**config.mk**
```make
export PLATFORM = asap7
export DESIGN_NAME = onchip_s2_arbiter
export DESIGN_NICKNAME = d
export VERILOG_FILES = /design/src/rtl/onchip_s2_pkg.sv /design/src/rtl/onchip_s2_arbiter_rr.sv /design/src/rtl/onchip_s2_arbiter.sv
export SDC_FILE = /design/constraint.sdc
export NUM_CORES = 1
export LEC_CHECK = 0
export BUFFER_PORTS_ARGS = -buffer_cell BUFx2_ASAP7_75t_R
export CAP_MARGIN = 40
export CORE_MARGIN = 2
export CORE_UTILIZATION = 35
export CORNER = TC
export CTS_BUF_LIST = BUFx16f_ASAP7_75t_R
export CTS_CLUSTER_DIAMETER = 25
export CTS_CLUSTER_SIZE = 30
export DETAILED_ROUTE_END_ITERATION = 7
export HOLD_SLACK_MARGIN = 5.0
export MAX_ROUTING_LAYER = M5
export PLACE_DENSITY = 0.66
export SETUP_SLACK_MARGIN = 2.0
export SYNTH_ARGS = -nofsm -noshare
export SYNTH_HDL_FRONTEND = slang
export SYNTH_SLANG_ARGS = --single-unit
export TNS_END_PERCENT = 20
```
**constraint.sdc**
```tcl
# times in ps, capacitances in fF
create_clock -name clk -period 575 [get_ports clk]
set_input_delay 115 -clock clk [delete_from_list [all_inputs] [get_ports clk]]
set_output_delay 115 -clock clk [all_outputs]
set_load 5 [all_outputs]
```
**src/rtl/onchip_s2_pkg.sv**
```systemverilog
// Shared constants, index-width helper and tag-stage type for the s2 arbiter.
package onchip_s2_pkg;

  localparam int unsigned MAX_REQ   = 8;
  localparam int unsigned MAX_IDX_W = 3;

  // Index width for n requesters, never less than 1 bit.
  function automatic int unsigned clog2_req(input int unsigned n);
    int unsigned w;
    w = 1;
    while ((32'd1 << w) < n) w = w + 1;
    return w;
  endfunction

  typedef struct packed {
    logic                 valid;
    logic [MAX_IDX_W-1:0] idx;
  } tag_t;

endpackage

```
**src/rtl/onchip_s2_arbiter_rr.sv**
```systemverilog
// Combinational round-robin arbiter: rotate requests so the search starts
// just after ptr, pick the lowest set bit, rotate the winner back.
module rr_arbiter
  import onchip_s2_pkg::*;
#(
  parameter  int unsigned NUM_REQ = 4,
  localparam int unsigned IDX_W   = clog2_req(NUM_REQ)
) (
  input  logic [NUM_REQ-1:0] req,
  input  logic [IDX_W-1:0]   ptr,
  output logic [NUM_REQ-1:0] grant,
  output logic [IDX_W-1:0]   grant_idx,
  output logic               any
);

  logic [IDX_W-1:0]     start;
  logic [2*NUM_REQ-1:0] dbl;
  logic [NUM_REQ-1:0]   rot;
  int unsigned          first;
  int unsigned          sum;

  // Rotate, priority-encode, rotate back.
  always_comb begin
    start = (ptr == IDX_W'(NUM_REQ - 1)) ? '0 : ptr + IDX_W'(1);
    dbl   = {req, req} >> start;
    rot   = dbl[NUM_REQ-1:0];
    any   = |rot;
    first = 0;
    for (int unsigned j = NUM_REQ; j > 0; j--) begin
      if (rot[j-1]) first = j - 1;
    end
    sum = int'(start) + first;
    if (sum >= NUM_REQ) sum = sum - NUM_REQ;
    grant     = NUM_REQ'(any) << sum;
    grant_idx = IDX_W'(sum);
  end

endmodule

```
**src/rtl/onchip_s2_arbiter.sv**
```systemverilog
// Round-robin sharing of the on-chip memory s2 port among NUM_REQ requesters,
// with registered s2 commands and fixed-latency read-response routing.
module onchip_s2_arbiter
  import onchip_s2_pkg::*;
#(
  parameter  int unsigned NUM_REQ      = 4,
  parameter  int unsigned ADDR_W       = 13,
  parameter  int unsigned DATA_W       = 32,
  parameter  int unsigned READ_LATENCY = 1,
  localparam int unsigned BE_W         = DATA_W / 8,
  localparam int unsigned IDX_W        = clog2_req(NUM_REQ)
) (
  input  logic                      clk,
  input  logic                      reset,
  input  logic [NUM_REQ-1:0]        req_valid,
  input  logic [NUM_REQ-1:0]        req_write,
  input  logic [NUM_REQ*ADDR_W-1:0] req_addr,
  input  logic [NUM_REQ*DATA_W-1:0] req_wdata,
  input  logic [NUM_REQ*BE_W-1:0]   req_be,
  output logic [NUM_REQ-1:0]        req_ack,
  output logic [NUM_REQ-1:0]        rsp_valid,
  output logic [DATA_W-1:0]         rsp_rdata,
  output logic [ADDR_W-1:0]         s2_address,
  output logic                      s2_chipselect,
  output logic                      s2_write,
  output logic [DATA_W-1:0]         s2_writedata,
  output logic [BE_W-1:0]           s2_byteenable,
  output logic                      s2_clken,
  input  logic [DATA_W-1:0]         s2_readdata
);

  logic [IDX_W-1:0]   rr_ptr;
  logic [NUM_REQ-1:0] grant;
  logic [IDX_W-1:0]   grant_idx;
  logic               grant_any;
  logic               granted;

  logic [ADDR_W-1:0]  sel_addr;
  logic [DATA_W-1:0]  sel_wdata;
  logic [BE_W-1:0]    sel_be;
  logic               sel_write;

  tag_t               cmd_tag;
  tag_t               tag_q [READ_LATENCY];

  rr_arbiter #(.NUM_REQ(NUM_REQ)) u_rr (
    .req       (req_valid),
    .ptr       (rr_ptr),
    .grant     (grant),
    .grant_idx (grant_idx),
    .any       (grant_any)
  );

  // Grants are suppressed while reset is asserted.
  always_comb begin
    req_ack = reset ? '0 : grant;
    granted = grant_any & ~reset;
  end

  // Select the granted requester's command fields.
  always_comb begin
    sel_addr  = '0;
    sel_wdata = '0;
    sel_be    = '0;
    sel_write = 1'b0;
    for (int unsigned i = 0; i < NUM_REQ; i++) begin
      if (grant_idx == IDX_W'(i)) begin
        sel_addr  = req_addr[i*ADDR_W +: ADDR_W];
        sel_wdata = req_wdata[i*DATA_W +: DATA_W];
        sel_be    = req_be[i*BE_W +: BE_W];
        sel_write = req_write[i];
      end
    end
  end

  // Round-robin pointer follows the last grant.
  always_ff @(posedge clk or posedge reset) begin
    if (reset) begin
      rr_ptr <= IDX_W'(NUM_REQ - 1);
    end else if (granted) begin
      rr_ptr <= grant_idx;
    end
  end

  // s2 command registers; cmd_tag tracks the read on the bus this cycle so
  // the tag pipeline below lines up with the memory's own readdata latency.
  always_ff @(posedge clk or posedge reset) begin
    if (reset) begin
      s2_address    <= '0;
      s2_chipselect <= 1'b0;
      s2_write      <= 1'b0;
      s2_writedata  <= '0;
      s2_byteenable <= '0;
      cmd_tag       <= '0;
    end else if (granted) begin
      s2_address    <= sel_addr;
      s2_chipselect <= 1'b1;
      s2_write      <= sel_write;
      s2_writedata  <= sel_wdata;
      s2_byteenable <= sel_be;
      cmd_tag.valid <= ~sel_write;
      cmd_tag.idx   <= MAX_IDX_W'(grant_idx);
    end else begin
      s2_chipselect <= 1'b0;
      s2_write      <= 1'b0;
      cmd_tag.valid <= 1'b0;
    end
  end

  // Read tag pipeline, READ_LATENCY stages after the command cycle.
  always_ff @(posedge clk or posedge reset) begin
    if (reset) begin
      for (int unsigned s = 0; s < READ_LATENCY; s++) tag_q[s] <= '0;
    end else begin
      tag_q[0] <= cmd_tag;
      for (int unsigned s = 1; s < READ_LATENCY; s++) tag_q[s] <= tag_q[s-1];
    end
  end

  // Route the response to its originating requester.
  always_comb begin
    rsp_valid = '0;
    for (int unsigned i = 0; i < NUM_REQ; i++) begin
      rsp_valid[i] = tag_q[READ_LATENCY-1].valid &&
                     (tag_q[READ_LATENCY-1].idx == MAX_IDX_W'(i));
    end
    rsp_rdata = s2_readdata;
    s2_clken  = 1'b1;
  end

endmodule
```
* Word level (Yosys, flattened, before mapping)
Index checks and enable logic that the tools add are counted.
** Word-level totals
- Register bits after elaboration :: 59
- Input bits :: 238
- Output and inout port bits :: 92
- Word-level logic and storage cells :: 59
** Cells by class
- $add $sub $neg :: 3
- $lt $le $gt $ge :: 1
- Equal/unequal tests :: 7
- Shifts and indexed selects :: 2
- Mux-type cells :: 26
- Bitwise gates (word level) :: 3
- Reduce and logical (&&, ||, !) cells :: 7
** Operators by type and width (count)
- two-way mux 32 bit :: 5
- two-way mux 13 bit :: 4
- >= comparator 32 x 3 -> 1 bit (second input constant) :: 1
- << shifter 1 x 32 -> 4 bit :: 1
- subtractor 32 x 3 -> 32 bit (second input constant) :: 1
- two-way mux 4 bit :: 5
- equality test 2 bit (second input constant) :: 5
- two-way mux 2 bit :: 5
- >> shifter 8 x 2 -> 4 bit :: 1
- two-way mux 1 bit :: 7
- equality test 2 x 1 -> 1 bit (second input constant) :: 2
- logical AND 1 bit :: 4
- OR reduction 4 bit :: 1
- adder 2 x 2 -> 3 bit :: 1
- logical NOT 3 bit :: 1
- adder 2 x 1 -> 2 bit (second input constant) :: 1
- logical NOT 2 bit :: 1
- inverter 1 bit :: 2
- bitwise AND 1 bit :: 1

* Longest topological paths before layout
Gate-level depths: netlist (run 1).
- Depth after elaboration :: 17
- Mapped depth :: 8
- Depth with buffers taken out :: 5

* Hierarchy
A second synthesis (run 1) with hierarchy kept.
** Second synthesis, totals
- Cell total of the unflattened synthesis :: 561
- Area, all modules :: 86.037 sq um
** By module, submodules not included
- onchip_s2_arbiter :: times used 1, cells each 523, area an instance 82.202 sq um, sequential area each 22.366 sq um
- rr_arbiter :: times used 1, cells each 38, area an instance 3.835 sq um, sequential area each 0.000 sq um

* Worst setup path before layout (run 1)
OpenSTA, ideal clock, no wires.
- Path type :: input -> output
- Start point :: input req_valid[0]
- End point :: output req_ack[2]
- Data arrival time :: 313.2 ps
- Required time :: 460.0 ps
- Path slack :: 146.8 ps
- Cell stages on the path :: 8
- Cells stage by stage :: BUFx6f INVx1 AOI22x1 OA222x2 BUFx2 BUFx3 AND2x2 AND2x2
** On the way
- Word-level cells in the longest chain between the ends :: 10
- Elaborated cells between the ends (all ways) :: 12
- Classes of those cells :: add/sub: 2; order compare: 1; shift: 2; mux: 6; reduce/logical: 1
** Ends and longest elaborated chain
- start, declared :: RTL line onchip_s2_arbiter.sv:15 : input logic [NUM_REQ-1:0] req_valid,
- >> shifter 8 x 2 -> 4 bit * :: RTL line onchip_s2_arbiter_rr.sv:25 : dbl = {req, req} >> start;
- two-way mux 2 bit (4 in a row) :: RTL line onchip_s2_arbiter_rr.sv:30 : if (rot[j-1]) first = j - 1;
- adder 2 x 2 -> 3 bit :: RTL line onchip_s2_arbiter_rr.sv:32 : sum = int'(start) + first;
- subtractor 32 x 3 -> 32 bit or >= comparator 32 x 3 -> 1 bit (tied branches) :: RTL line onchip_s2_arbiter_rr.sv:33 : if (sum >= NUM_REQ) sum = sum - NUM_REQ;
- two-way mux 32 bit :: RTL line onchip_s2_arbiter_rr.sv:33
- << shifter 1 x 32 -> 4 bit * :: RTL line onchip_s2_arbiter_rr.sv:34 : grant = NUM_REQ'(any) << sum;
- two-way mux 4 bit * :: RTL line onchip_s2_arbiter.sv:56 : req_ack = reset ? '0 : grant;
- end, declared :: RTL line onchip_s2_arbiter.sv:20 : output logic [NUM_REQ-1:0] req_ack,
Mark *: on every way between the ends. The rest lies on a longest branch, timed or not.

* Worst setup path in the final report (run 1)
- Start point :: register rr_ptr[1]
- End point :: output req_ack[2]
** On the way
- Word-level cells in the longest chain between the ends :: 12
- Elaborated cells between the ends (all ways) :: 15
- Classes of those cells :: add/sub: 3; order compare: 1; eq/ne: 1; shift: 2; mux: 7; reduce/logical: 1
** Ends and longest elaborated chain
- start, declared :: RTL line onchip_s2_arbiter.sv:32 : logic [IDX_W-1:0] rr_ptr;
- start signal, assigned :: RTL line onchip_s2_arbiter.sv:79 : rr_ptr <= IDX_W'(NUM_REQ - 1);
- start signal, assigned :: RTL line onchip_s2_arbiter.sv:81 : rr_ptr <= grant_idx;
- adder 2 x 1 -> 2 bit or equality test 2 bit (tied branches) :: RTL line onchip_s2_arbiter_rr.sv:24 : start = (ptr == IDX_W'(NUM_REQ - 1)) ? '0 : ptr + IDX_W'(1);
- two-way mux 2 bit * :: RTL line onchip_s2_arbiter_rr.sv:24
- >> shifter 8 x 2 -> 4 bit :: RTL line onchip_s2_arbiter_rr.sv:25
- two-way mux 2 bit (4 in a row) :: RTL line onchip_s2_arbiter_rr.sv:30
- adder 2 x 2 -> 3 bit :: RTL line onchip_s2_arbiter_rr.sv:32
- subtractor 32 x 3 -> 32 bit or >= comparator 32 x 3 -> 1 bit (tied branches) :: RTL line onchip_s2_arbiter_rr.sv:33
- two-way mux 32 bit :: RTL line onchip_s2_arbiter_rr.sv:33
- << shifter 1 x 32 -> 4 bit * :: RTL line onchip_s2_arbiter_rr.sv:34
- two-way mux 4 bit * :: RTL line onchip_s2_arbiter.sv:56
Marked as above.

==> impl_summary.log, run 1 <==
[metrics] final non-filler cell area: 93.6 um2
[metrics] Main synth FF type: DFFASRHQNx1
[metrics] register-to-register path setup slack: 167 ps
[metrics] setup skew after layout: 3.56 ps
[metrics] number of clock sinks: 59
[metrics] CP endpoint kind: primary output
[metrics] Netlist Area Pre-Place: 71.7 um2
[metrics] critical path class: reg2out
[metrics] CTS tree: done
[metrics] CP startpoint kind: flip-flop
[metrics] die footprint: 335 um2
[metrics] unrepaired setup endpoints after global routing: false
[metrics] Max H-tree Level: 3
[metrics] most frequent standard cell in the layout excluding fill and tap cells: BUFx2
[metrics] kind of path behind the tightest hold check: reg2reg
[metrics] Clock Root Buffer: BUFx16f
[metrics] run status: complete, no violations
[metrics] yosys warns: 1
[metrics] share of flip-flops with an asynchronous set or reset after synthesis: 100%
[metrics] number of buffers added on ports: 264
[metrics] Routed M3 length: 982 um
[metrics] commonest non-fill, non-tap cells in the layout: 264 x BUFx2, 66 x INVx1, 60 x TIEHIx1
[metrics] share of final-layout standard cells stronger than drive strength 1: 56.1%
[metrics] clock tree buffer depth: 2
[metrics] IR Drop Worst-Case VDD: 2.05 mV
[metrics] number of standard cells after synthesis: 481
[metrics] WL M4: 295 um
[metrics] Post-CTS Hold Buffers: 0
[metrics] die height: 18.3 um
[metrics] minimum clock period: 467 ps
[metrics] uppermost signal routing layer after detailed routing: M5
[metrics] width of the die: 18.3 um
[metrics] number of synthesized register bits: 59
[metrics] worst slew pin tran: 203 ps
[metrics] CTS buffer count: 9
[metrics] Final Wtd Congestion: 0.585
[metrics] mean post-synth cell area: 0.149 um2
[metrics] total count of hold-check failures in the final report: 0
[metrics] global-route wire length before repair: 3450 um
[metrics] post-CTS setup repair buffer count: 0
[metrics] number of nets with antenna violations after routing: 0
[metrics] Worst-Skew Late Latency: 47 ps
[metrics] number of pins exceeding their max-slew limit in the final report: 0
[metrics] Placement Cell Area: 90.3 um2
[metrics] filler cell count: 1107
[metrics] CTS clock-pin slew for the worst setup and hold paths: 10 ps
[metrics] routed wire length: 2350 um
[metrics] quantity of gates resized following cts: 0
[metrics] Netlist cell types: 34
[metrics] area growth from synthesis to final layout: 30.6%
[metrics] number of antenna cells inserted: 0
[metrics] worst relative slew slack: 36.5%
[metrics] GR Overflow Total: 0
[metrics] Min Hold Slack: 49.1 ps
[metrics] PwrDens: 7280 mW/mm2
[metrics] DR vias: 6344
[metrics] placeable core region: 200 um2
[metrics] WL M2: 797 um
[metrics] number of nets in the final layout: 974
[metrics] number of design-rule violations left by the first detailed-router iteration: 279
[metrics] max_cap viols: 0
[metrics] Row Count: 52
[metrics] Sum Neg Setup Slack: 0 ps
[metrics] data arrival time at the worst-slack endpoint: 352 ps
[metrics] number of iterations in the first detailed-routing pass: 4
[metrics] Critical Path RT: 460 ps
[metrics] endpoints failing setup: 0
[metrics] end-of-flow core utilization: 46.8%
[metrics] Remaining DRCs: 0
[metrics] share of synthesized area occupied by flip-flops and latches: 31.2%
[metrics] pin count of the biggest net entering global routing: 53
[metrics] f_max: 2140 MHz
[metrics] final clock period utilization by the worst path: 81.2%
[metrics] all-layer global routing usage: 10.6%
[metrics] top-level I/O count: 330
[metrics] via-per-instance ratio: 7.51
[metrics] DP Wirelength: 1790 um
[metrics] Initial Utilization: 35.8%
[metrics] Max FO, Critical Path: 12
[metrics] routed length per placed instance: 2.78 um
[metrics] vias in the first global route: 5879
[metrics] total leakage power: 0.0603 uW
## sequential cells by signal, summed over array words and instances (netlist names)
register       flops
s2_chipselect      1
s2_write           1
s2_address        13
s2_byteenable      4
s2_writedata      32
tag_q              3
rr_ptr             2
cmd_tag            3
## path summary, 6_finish.rpt
| kind | start | cells past startpoint | end |
|---|---|---|---|
| min | cmd_tag[3]$_DFF_PP0_ | 1 | tag_q[3]$_DFF_PP0_ |
| min in group asynchronous | reset | 2 | tag_q[0]$_DFF_PP0_ |
| max | rr_ptr[1]$_DFFE_PP1P_ | 6 | req_ack[2] |
| max in group asynchronous | reset | 3 | tag_q[3]$_DFF_PP0_ |
| min reg2reg | cmd_tag[3]$_DFF_PP0_ | 1 | tag_q[3]$_DFF_PP0_ |
| max reg2reg | rr_ptr[0]$_DFFE_PP1P_ | 5 | s2_address[2]$_DFFE_PP0P_ |
## through the flow
step,power [uW],instances,setup WS (ps)
global placement,514,829,135
CTS,687,845,106
detailed placement,516,829,135
global route,706,845,94.5
floorplan,450,540,147
finish,681,845,108
## critical path, stage by stage, from the launching register on
cell         delay (ps)
DFFASRHQNx1          98
INVx1                51
AOI22x1              25
OA222x2              48
AND2x2               31
AND2x2               22
BUFx2                26
## per-layer routing
| layer | track usage [%] | up-vias |
|---|---|---|
| M1 | - | 2301 |
| M2 | 16.2 | 3296 |
| M3 | 14.1 | 519 |
| M4 | 4.51 | 228 |
| M5 | 5.87 | 0 |
| M6 | - | 0 |
| M7 | - | - |
## kinds of logic (layout without fill, tap and decap cells)
family / after synthesis / after routing / synth area share, %
xor+xnor: 1 / 1 / 0.224
fa+ha+maj: 1 / 1 / 0.183
other cells: 1 / 60 / 0.0610
compound gates: 228 / 228 / 49.4
simple gates: 35 / 35 / 4.62
flops: 59 / 59 / 31.2
buf+inv: 156 / 357 / 14.3
## cell type report
type | count | area, um2 | share of cell area [%]
multi-input cells | 265 | 39.1 | 41.7
flip-flops and latches | 59 | 22.4 | 23.9
repair buffers | 272 | 20.1 | 21.5
inverters | 69 | 3.08 | 3.29
well taps | 104 | 3.03 | 3.24
clock buffers | 9 | 2.89 | 3.08
tie cells | 60 | 2.62 | 2.80
clock inverters | 7 | 0.437 | 0.467
## cell usage after synthesis, types with 2 or more instances
cell / instances / area (um2)
AND2x2: 7 / 0.612
AND3x1: 10 / 0.875
AO21x1: 8 / 0.700
AO221x1: 50 / 7.29
AO31x2: 49 / 11.4
AO32x1: 50 / 5.83
AOI21x1: 4 / 0.467
AOI22x1: 3 / 0.437
BUFx2: 64 / 4.67
BUFx3: 14 / 1.22
BUFx6f: 8 / 1.17
DFFASRHQNx1: 59 / 22.4
INVx1: 67 / 2.93
INVx2: 2 / 0.117
NOR2x1: 7 / 0.612
NOR3x1: 2 / 0.321
OA211x2: 4 / 0.467
OA21x2: 5 / 0.510
OA22x2: 49 / 7.14
OR2x2: 3 / 0.262
OR3x1: 3 / 0.262
## power breakdown
group,leakage [uW],internal [uW],total [uW],switching (uW)
clock,0.00501,110,169,59.1
sequential,0.0109,162,178,15.8
combinational,0.0444,138,334,196
total,0.0603,410,681,271
Power figures use the tool's default switching activity.
==> inputs of run 2 (changes only) <==
--- a/config.mk
+++ b/config.mk
@@ -5,6 +5,7 @@
 export SDC_FILE = /design/constraint.sdc
 export NUM_CORES = 1
 export LEC_CHECK = 0
+export ABC_AREA = 1
 export BUFFER_PORTS_ARGS = -buffer_cell BUFx2_ASAP7_75t_R
 export CAP_MARGIN = 40
 export CORE_MARGIN = 2
@@ -16,7 +17,6 @@
 export DETAILED_ROUTE_END_ITERATION = 7
 export HOLD_SLACK_MARGIN = 5.0
 export MAX_ROUTING_LAYER = M5
-export PLACE_DENSITY = 0.66
 export SETUP_SLACK_MARGIN = 2.0
 export SYNTH_ARGS = -nofsm -noshare
 export SYNTH_HDL_FRONTEND = slang
==> constraint.sdc (replaced) <==
# times in ps, capacitances in fF
create_clock -name clk -period 490 [get_ports clk]
set_input_delay 98 -clock clk [delete_from_list [all_inputs] [get_ports clk]]
set_output_delay 98 -clock clk [all_outputs]
set_load 5 [all_outputs]
==> impl_summary.log, run 2 <==
[metrics] run status: complete, no violations
[metrics] Routed M3 length: 1040 um (+5.6%)
[metrics] Post-CTS Hold Buffers: 0 (unchanged)
[metrics] kind of path behind the tightest hold check: reg2reg
[metrics] Initial Utilization: 36.0% (+0.20 points)
[metrics] worst relative slew slack: 39.8% (+3.3 points)
[metrics] routed length per placed instance: 2.18 um (-22%)
[metrics] Netlist cell types: 23 (-32%)
[metrics] placeable core region: 224 um2 (+12%)
[metrics] share of synthesized area occupied by flip-flops and latches: 27.8% (-3.4 points)
[metrics] CTS clock-pin slew for the worst setup and hold paths: 10 ps (about the same)
[metrics] top area cells in the synthesized netlist: DFFASRHQNx1 28%, OAI21x1 18%, AOI21x1 15%
[metrics] filler cell count: 1321 (+19%)
[metrics] total count of hold-check failures in the final report: 0 (unchanged)
[metrics] width of the die: 19.2 um (+4.7%)
[metrics] commonest cells in the netlist: 161 x INVx1, 122 x OAI21x1, 112 x NAND2x1, 105 x AOI21x1, 68 x BUFx2
[metrics] cell-by-cell listing of the critical path: XOR2x2, BUFx6f, OAI21x1, NAND2x1, NAND2x1, BUFx6f, AOI21x1, OAI21x1, AOI21x1, AND2x2, BUFx4f
[metrics] Row Count: 55 (+5.8%)
[metrics] commonest non-fill, non-tap cells in the layout: 260 x BUFx2, 159 x INVx1, 122 x OAI21x1
[metrics] endpoints failing setup: 0 (unchanged)
[metrics] flip-flop count of the largest register, all copies and words added: 32 (unchanged)
[metrics] routed wire length: 2490 um (+6.0%)
[metrics] via-per-instance ratio: 6.08 (-19%)
[metrics] DR vias: 6951 (+9.6%)
[metrics] number of clock sinks: 59 (unchanged)
[metrics] f_max: 2060 MHz
[metrics] buffering stage count on the worst path with inverters included: 3 (+1)
[metrics] Max H-tree Level: 3 (unchanged)
[metrics] setup skew after layout: 3.24 ps (-0.322 ps)
[metrics] number of pins exceeding their max-slew limit in the final report: 0 (unchanged)
[metrics] Netlist Area Pre-Place: 80.5 um2 (+12%)
[metrics] max_cap viols: 0 (unchanged)
[metrics] post-placement setup slack: 7.53 ps (-127 ps)
[metrics] share of final-layout standard cells stronger than drive strength 1: 37.5% (-19 points)
[metrics] all-layer global routing usage: 10.4% (-0.18 points)
[metrics] number of iterations in the first detailed-routing pass: 4 (unchanged)
[metrics] pin count of the biggest net entering global routing: 50 (-5.7%)
[metrics] worst slew pin tran: 193 ps (-10.4 ps)
[metrics] minimum clock period: 484 ps
[metrics] critical path class: reg2out
[metrics] CTS buffer count: 9 (unchanged)
[metrics] final clock period utilization by the worst path: 98.8%
[metrics] Critical Path RT: 392 ps (-68 ps)
[metrics] number of antenna cells inserted: 0 (unchanged)
[metrics] share of flip-flops with an asynchronous set or reset after synthesis: 100% (unchanged)
[metrics] vias in the first global route: 6642 (+13%)
[metrics] DP Wirelength: 2000 um (+12%)
[metrics] GR Overflow Total: 0 (unchanged)
[metrics] most frequent standard cell in the layout excluding fill and tap cells: BUFx2
[metrics] unrepaired setup endpoints after global routing: true
[metrics] area fraction of the dominant cell type after synthesis: 27.8% (-3.4 points)
[metrics] Largest regs: s2_writedata (32), s2_address (13), s2_byteenable (4)
[metrics] WL M2: 869 um (+9.0%)
[metrics] least setup slack across all paths after layout: 5.71 ps (-102 ps)
[metrics] yosys warns: 1 (unchanged)
[metrics] mean post-synth cell area: 0.110 um2 (-26%)
[metrics] Remaining DRCs: 0 (unchanged)
[metrics] Clock Root Buffer: BUFx16f
[metrics] Min Hold Slack: 46.8 ps (-2.23 ps)
[metrics] top-level I/O count: 330 (unchanged)
[metrics] number of buffers added on ports: 264 (unchanged)
[metrics] number of standard cells after synthesis: 731 (+52%)
[metrics] data arrival time at the worst-slack endpoint: 386 ps (+34 ps)
[metrics] Main synth FF type: DFFASRHQNx1
[metrics] Final Wtd Congestion: 0.591 (+1.0%)
[metrics] number of synthesized register bits: 59 (unchanged)
[metrics] CP startpoint kind: flip-flop
[metrics] number of nets with antenna violations after routing: 0 (unchanged)
[metrics] WL M4: 254 um (-14%)
[metrics] number of design-rule violations left by the first detailed-router iteration: 20 (-93%)
[metrics] CP delay by family, top: flip-flops
[metrics] slowest library cell on the worst path: DFFASRHQNx1
[metrics] number of nets in the final layout: 1266 (+30%)
[metrics] Max FO, Critical Path: 5 (-7)
[metrics] CP endpoint kind: primary output
[metrics] area growth from synthesis to final layout: 33.1%
[metrics] longest individual stage delay on the worst path: 80 ps (-19 ps)
[metrics] register bank with the most flops: s2_writedata
[metrics] die footprint: 367 um2 (+9.6%)
[metrics] global-route wire length before repair: 3690 um (+7.0%)
[metrics] Worst-Skew Late Latency: 47 ps (about the same)
[metrics] die height: 19.2 um (+4.7%)
[metrics] biggest area consumer among synthesized cells: DFFASRHQNx1
[metrics] library cell with the highest instance count after synthesis: INVx1
[metrics] clock tree buffer depth: 2 (unchanged)
[metrics] CTS tree: done
==> run 2: changes by cell type after synthesis, sizes merged, moves of 10 or more <==
cell / delta
AND2: +53
NAND2: +113
NOR2: +10
OA22: -49
AO221: -50
AO32: -50
OAI21: +122
AO31: -49
INV: +94
BUF: -15
AOI21: +101
==> run 2: layout make-up <==
type                            count  area, um2  area share [%]
Multi-Input combinational cell    436       45.5            42.5
Sequential cell                    59       22.4            20.9
Tap cell                          110       3.21            2.99
Clock buffer                        9       2.89            2.69
Clock inverter                      7      0.437           0.408
Timing Repair Buffer              299       22.9            21.4
Tie cell                           60       2.62            2.45
Inverter                          163       7.23            6.75
==> run 2: routing by layer <==
metal / global-route usage, % / part of all wire (%) / vias to the layer above
M7: - / 0 / -
M6: - / 0 / 0
M5: 5.80 / 13 / 0
M4: 3.27 / 10 / 266
M3: 14.4 / 42 / 427
M2: 16.3 / 35 / 3520
M1: - / - / 2738
==> run 2: path summary, 6_finish.rpt <==
check | start | endpoint | slack [ps] | cells after the start
worst min-delay path | cmd_tag[3]$_DFF_PP0_ | tag_q[3]$_DFF_PP0_ | 47 | 1
max in group asynchronous | reset | s2_write$_DFF_PP0_ | 271 | 3
worst min register to register | cmd_tag[3]$_DFF_PP0_ | tag_q[3]$_DFF_PP0_ | 47 | 1
min in group asynchronous | reset | s2_address[9]$_DFFE_PP0P_ | 87 | 2
worst max-delay path | rr_ptr[0]$_DFFE_PP1P_ | req_ack[2] | 6 | 11
worst max register to register | rr_ptr[0]$_DFFE_PP1P_ | s2_writedata[14]$_DFFE_PP0P_ | 21 | 14
==> run 2: logic make-up after synthesis <==
family	count (synthesis)	synth area share, %
XOR/XNOR	2	0.398
AO/OA/AOI/OAI	233	33.5
buffers and inverters	235	15.8
flip-flops	59	27.8
other	1	0.0543
AND/OR/NAND/NOR	201	22.4
==> run 2: timing repair <==
item,CTS,global route
cloned,0,0
setup buffers,13,6
endpoints found under the setup margin,4,4
resized for setup,7,5
endpoints found under the hold margin,0,0
pin swaps,8,15
==> run 2: stage by stage <==
| step | cell area (um2) | utilization [%] | cells | setup TNS, ps |
|---|---|---|---|---|
| after floorplan | 83.1 | - | 790 | 0 |
| final | 107 | 47.9 | 1143 | 0 |
| after global placement | 102 | 45.5 | 1108 | 0 |
| after CTS | 107 | 47.6 | 1137 | 0 |
| after global routing | 107 | 47.9 | 1143 | -17.5 |
| after detailed placement | 102 | 45.5 | 1108 | 0 |
Power of run 2 is not shown: default switching activity piles up to over one toggle a cycle in this logic, so the estimate is an artifact.
==> inputs of run 3 (changes only) <==
==> constraint.sdc (replaced) <==
# times in ps, capacitances in fF
create_clock -name clk -period 490 [get_ports clk]
set_input_delay 49 -clock clk [delete_from_list [all_inputs] [get_ports clk]]
set_output_delay 49 -clock clk [all_outputs]
set_load 2 [all_outputs]
==> impl_summary.log, run 3 (synthesis gave the netlist of run 2 again) <==
[metrics] run status: complete, no violations
[metrics] share of final-layout standard cells stronger than drive strength 1: 36.7% (-0.78 points)
[metrics] flip-flop count of the largest register, all copies and words added: 32 (unchanged)
[metrics] register-to-register path setup slack: 60 ps (+39 ps)
[metrics] Min Hold Slack: 24.9 ps (-22.0 ps)
[metrics] kind of path behind the tightest hold check: in2reg
[metrics] cell-by-cell listing of the critical path: BUFx6f, XNOR2x2, OAI21x1, NAND2x1, OAI21x1, NAND3x1, AND2x2, NAND2x1, BUFx10, NOR2x1, BUFx2
[metrics] clock tree buffer depth: 2 (unchanged)
[metrics] least setup slack across all paths after layout: 18.0 ps (+12.3 ps)
[metrics] final clock period utilization by the worst path: 96.3% (-2.5 points)
[metrics] Largest regs: s2_writedata (32), s2_address (13), s2_byteenable (4)
[metrics] f_max: 2120 MHz (+2.6%)
[metrics] critical path class: reg2out
[metrics] number of antenna cells inserted: 0 (unchanged)
[metrics] top-level I/O count: 330 (unchanged)
[metrics] Crit Reg-Reg Endpoint: s2_writedata[20]$_DFFE_PP0P_
[metrics] Sum Neg Setup Slack: 0 ps (unchanged)
[metrics] Inst Count DP: 1110 (+0.18%)
[metrics] number of iterations in the first detailed-routing pass: 2 (-2)
[metrics] number of buffers added on ports: 264 (unchanged)
[metrics] Worst Reg2Reg Path Length in Cells: 12 (-2)
[metrics] Initial Utilization: 36.0% (unchanged)
[metrics] CTS tree: done
[metrics] buffering stage count on the worst path with inverters included: 3 (unchanged)
[metrics] data arrival time at the worst-slack endpoint: 423 ps (+37 ps)
[metrics] placeable core region: 224 um2 (unchanged)
[metrics] number of nets with antenna violations after routing: 0 (unchanged)
[metrics] width of the die: 19.2 um (unchanged)
[metrics] most frequent standard cell in the layout excluding fill and tap cells: BUFx2
[metrics] DR vias: 6843 (-1.6%)
[metrics] routed length per placed instance: 2.16 um (-0.91%)
[metrics] post-placement setup slack: 30.6 ps (+23.0 ps)
[metrics] worst relative slew slack: 40.5% (+0.66 points)
[metrics] number of pins exceeding their max-slew limit in the final report: 0 (unchanged)
[metrics] unrepaired setup endpoints after global routing: false
[metrics] Remaining DRCs: 0 (unchanged)
[metrics] termination of the worst setup path: req_ack[1]
[metrics] Critical R2R Launch: rr_ptr[0]$_DFFE_PP1P_
[metrics] slowest library cell on the worst path: DFFASRHQNx1
[metrics] Cell Count, Final, Fillers Out: 1135 (-0.70%)
[metrics] CP startpoint kind: flip-flop
[metrics] Worst Setup SP: rr_ptr[0]$_DFFE_PP1P_
[metrics] Final Wtd Congestion: 0.592 (+0.17%)
[metrics] DP Wirelength: 2020 um (+0.78%)
[metrics] area used by multi-input combinational logic: 45.7 um2 (+0.38%)
[metrics] longest individual stage delay on the worst path: 72 ps (-8 ps)
[metrics] worst slew pin tran: 191 ps (-2.12 ps)
[metrics] number of clock sinks: 59 (unchanged)
[metrics] Clock Root Buffer: BUFx16f
[metrics] die height: 19.2 um (unchanged)
[metrics] Critical Path RT: 441 ps (+49 ps)
[metrics] CP endpoint kind: primary output
[metrics] GR Overflow Total: 0 (unchanged)
[metrics] all-layer global routing usage: 10.4% (-0.063 points)
[metrics] Max H-tree Level: 3 (unchanged)
[metrics] commonest non-fill, non-tap cells in the layout: 264 x BUFx2, 161 x INVx1, 122 x OAI21x1
[metrics] filler cell count: 1301 (-1.5%)
[metrics] CTS clock-pin slew for the worst setup and hold paths: 10 ps (about the same)
[metrics] global-route wire length before repair: 3650 um (-1.1%)
[metrics] Worst-Skew Late Latency: 47 ps (about the same)
[metrics] routed wire length: 2450 um (-1.6%)
[metrics] CTS buffer count: 9 (unchanged)
[metrics] setup skew after layout: 3.30 ps (+0.0580 ps)
[metrics] Post-CTS Hold Buffers: 0 (unchanged)
[metrics] Seq. cell area: 22.4 um2 (unchanged)
[metrics] minimum clock period: 472 ps (-12.3 ps)
[metrics] endpoints failing setup: 0 (unchanged)
[metrics] Row Count: 55 (unchanged)
[metrics] via-per-instance ratio: 6.03 (-0.86%)
[metrics] max_cap viols: 0 (unchanged)
[metrics] CP delay by family, top: simple AND/OR/NAND/NOR gates
[metrics] Max FO, Critical Path: 32 (+27)
[metrics] vias in the first global route: 6682 (+0.60%)
[metrics] area growth from synthesis to final layout: 32.0%
[metrics] number of nets in the final layout: 1259 (-0.55%)
[metrics] die footprint: 367 um2 (unchanged)
[metrics] number of design-rule violations left by the first detailed-router iteration: 54 (+170%)
[metrics] register bank with the most flops: s2_writedata
[metrics] total count of hold-check failures in the final report: 0 (unchanged)
[metrics] pin count of the biggest net entering global routing: 40 (-20%)
[metrics] number of logic stages on the critical path including buffering: 11 (unchanged)
[run 3: cell types whose count changed in the layout (fill, tap and decap cells not counted), moves of 2 or more]
| cell | previous run | this run |
|---|---|---|
| BUFx2 | 260 | 264 |
| BUFx3 | 29 | 21 |
| BUFx6f | 9 | 5 |
| INVx1 | 159 | 161 |
| NAND2x1 | 112 | 110 |
| NAND2x2 | 1 | 3 |
| NOR2x1 | 14 | 16 |
| NOR2x2 | 3 | 1 |
[run 3: layer usage]
layer	GRT usage, %	vias to the layer above	wire length (um)
M1	-	2723	-
M2	16.3	3424	861
M3	13.8	410	988
M4	2.82	286	237
M5	6.84	0	366
M6	-	0	0
M7	-	-	0
[run 3: worst min path at each step]
stage,from,end,cells after the start
finish,req_addr[28],s2_address[2]$_DFFE_PP0P_,3
global route,req_addr[30],s2_address[4]$_DFFE_PP0P_,3
CTS,req_wdata[64],s2_writedata[0]$_DFFE_PP0P_,3
detailed placement,cmd_tag[3]$_DFF_PP0_,tag_q[3]$_DFF_PP0_,1
global placement,cmd_tag[1]$_DFFE_PP0P_,tag_q[1]$_DFF_PP0_,1
floorplan,cmd_tag[3]$_DFF_PP0_,tag_q[3]$_DFF_PP0_,1
[run 3: what timing repair did]
item,in CTS,in global routing
setup endpoints to repair,1,1
gates cloned,1,0
pin swaps,2,1
setup buffers,4,5
endpoints found under the hold margin,0,0
resized for setup,6,1
[run 3: final cells by class]
class | count | share of cell area [%]
clock inverter | 6 | 0.315
clock buffer | 9 | 2.71
sequential | 59 | 21.0
tap | 110 | 3.02
inverter | 163 | 6.77
multi-input combinational | 437 | 43.0
timing repair buffer | 291 | 20.7
tie | 60 | 2.47
[run 3: through the flow]
stage | area [um2] | util, %
after global routing | 106 | 47.5
after CTS | 106 | 47.3
after detailed placement | 102 | 45.5
final | 106 | 47.5
after global placement | 102 | 45.5
after floorplan | 83.1 | -
[run 3: tightest hold or removal path: stages]
cell and delay, ps:
BUFx2 16, AOI21x1 11, AOI21x1 9
Power of run 3 is left out for the same reason.
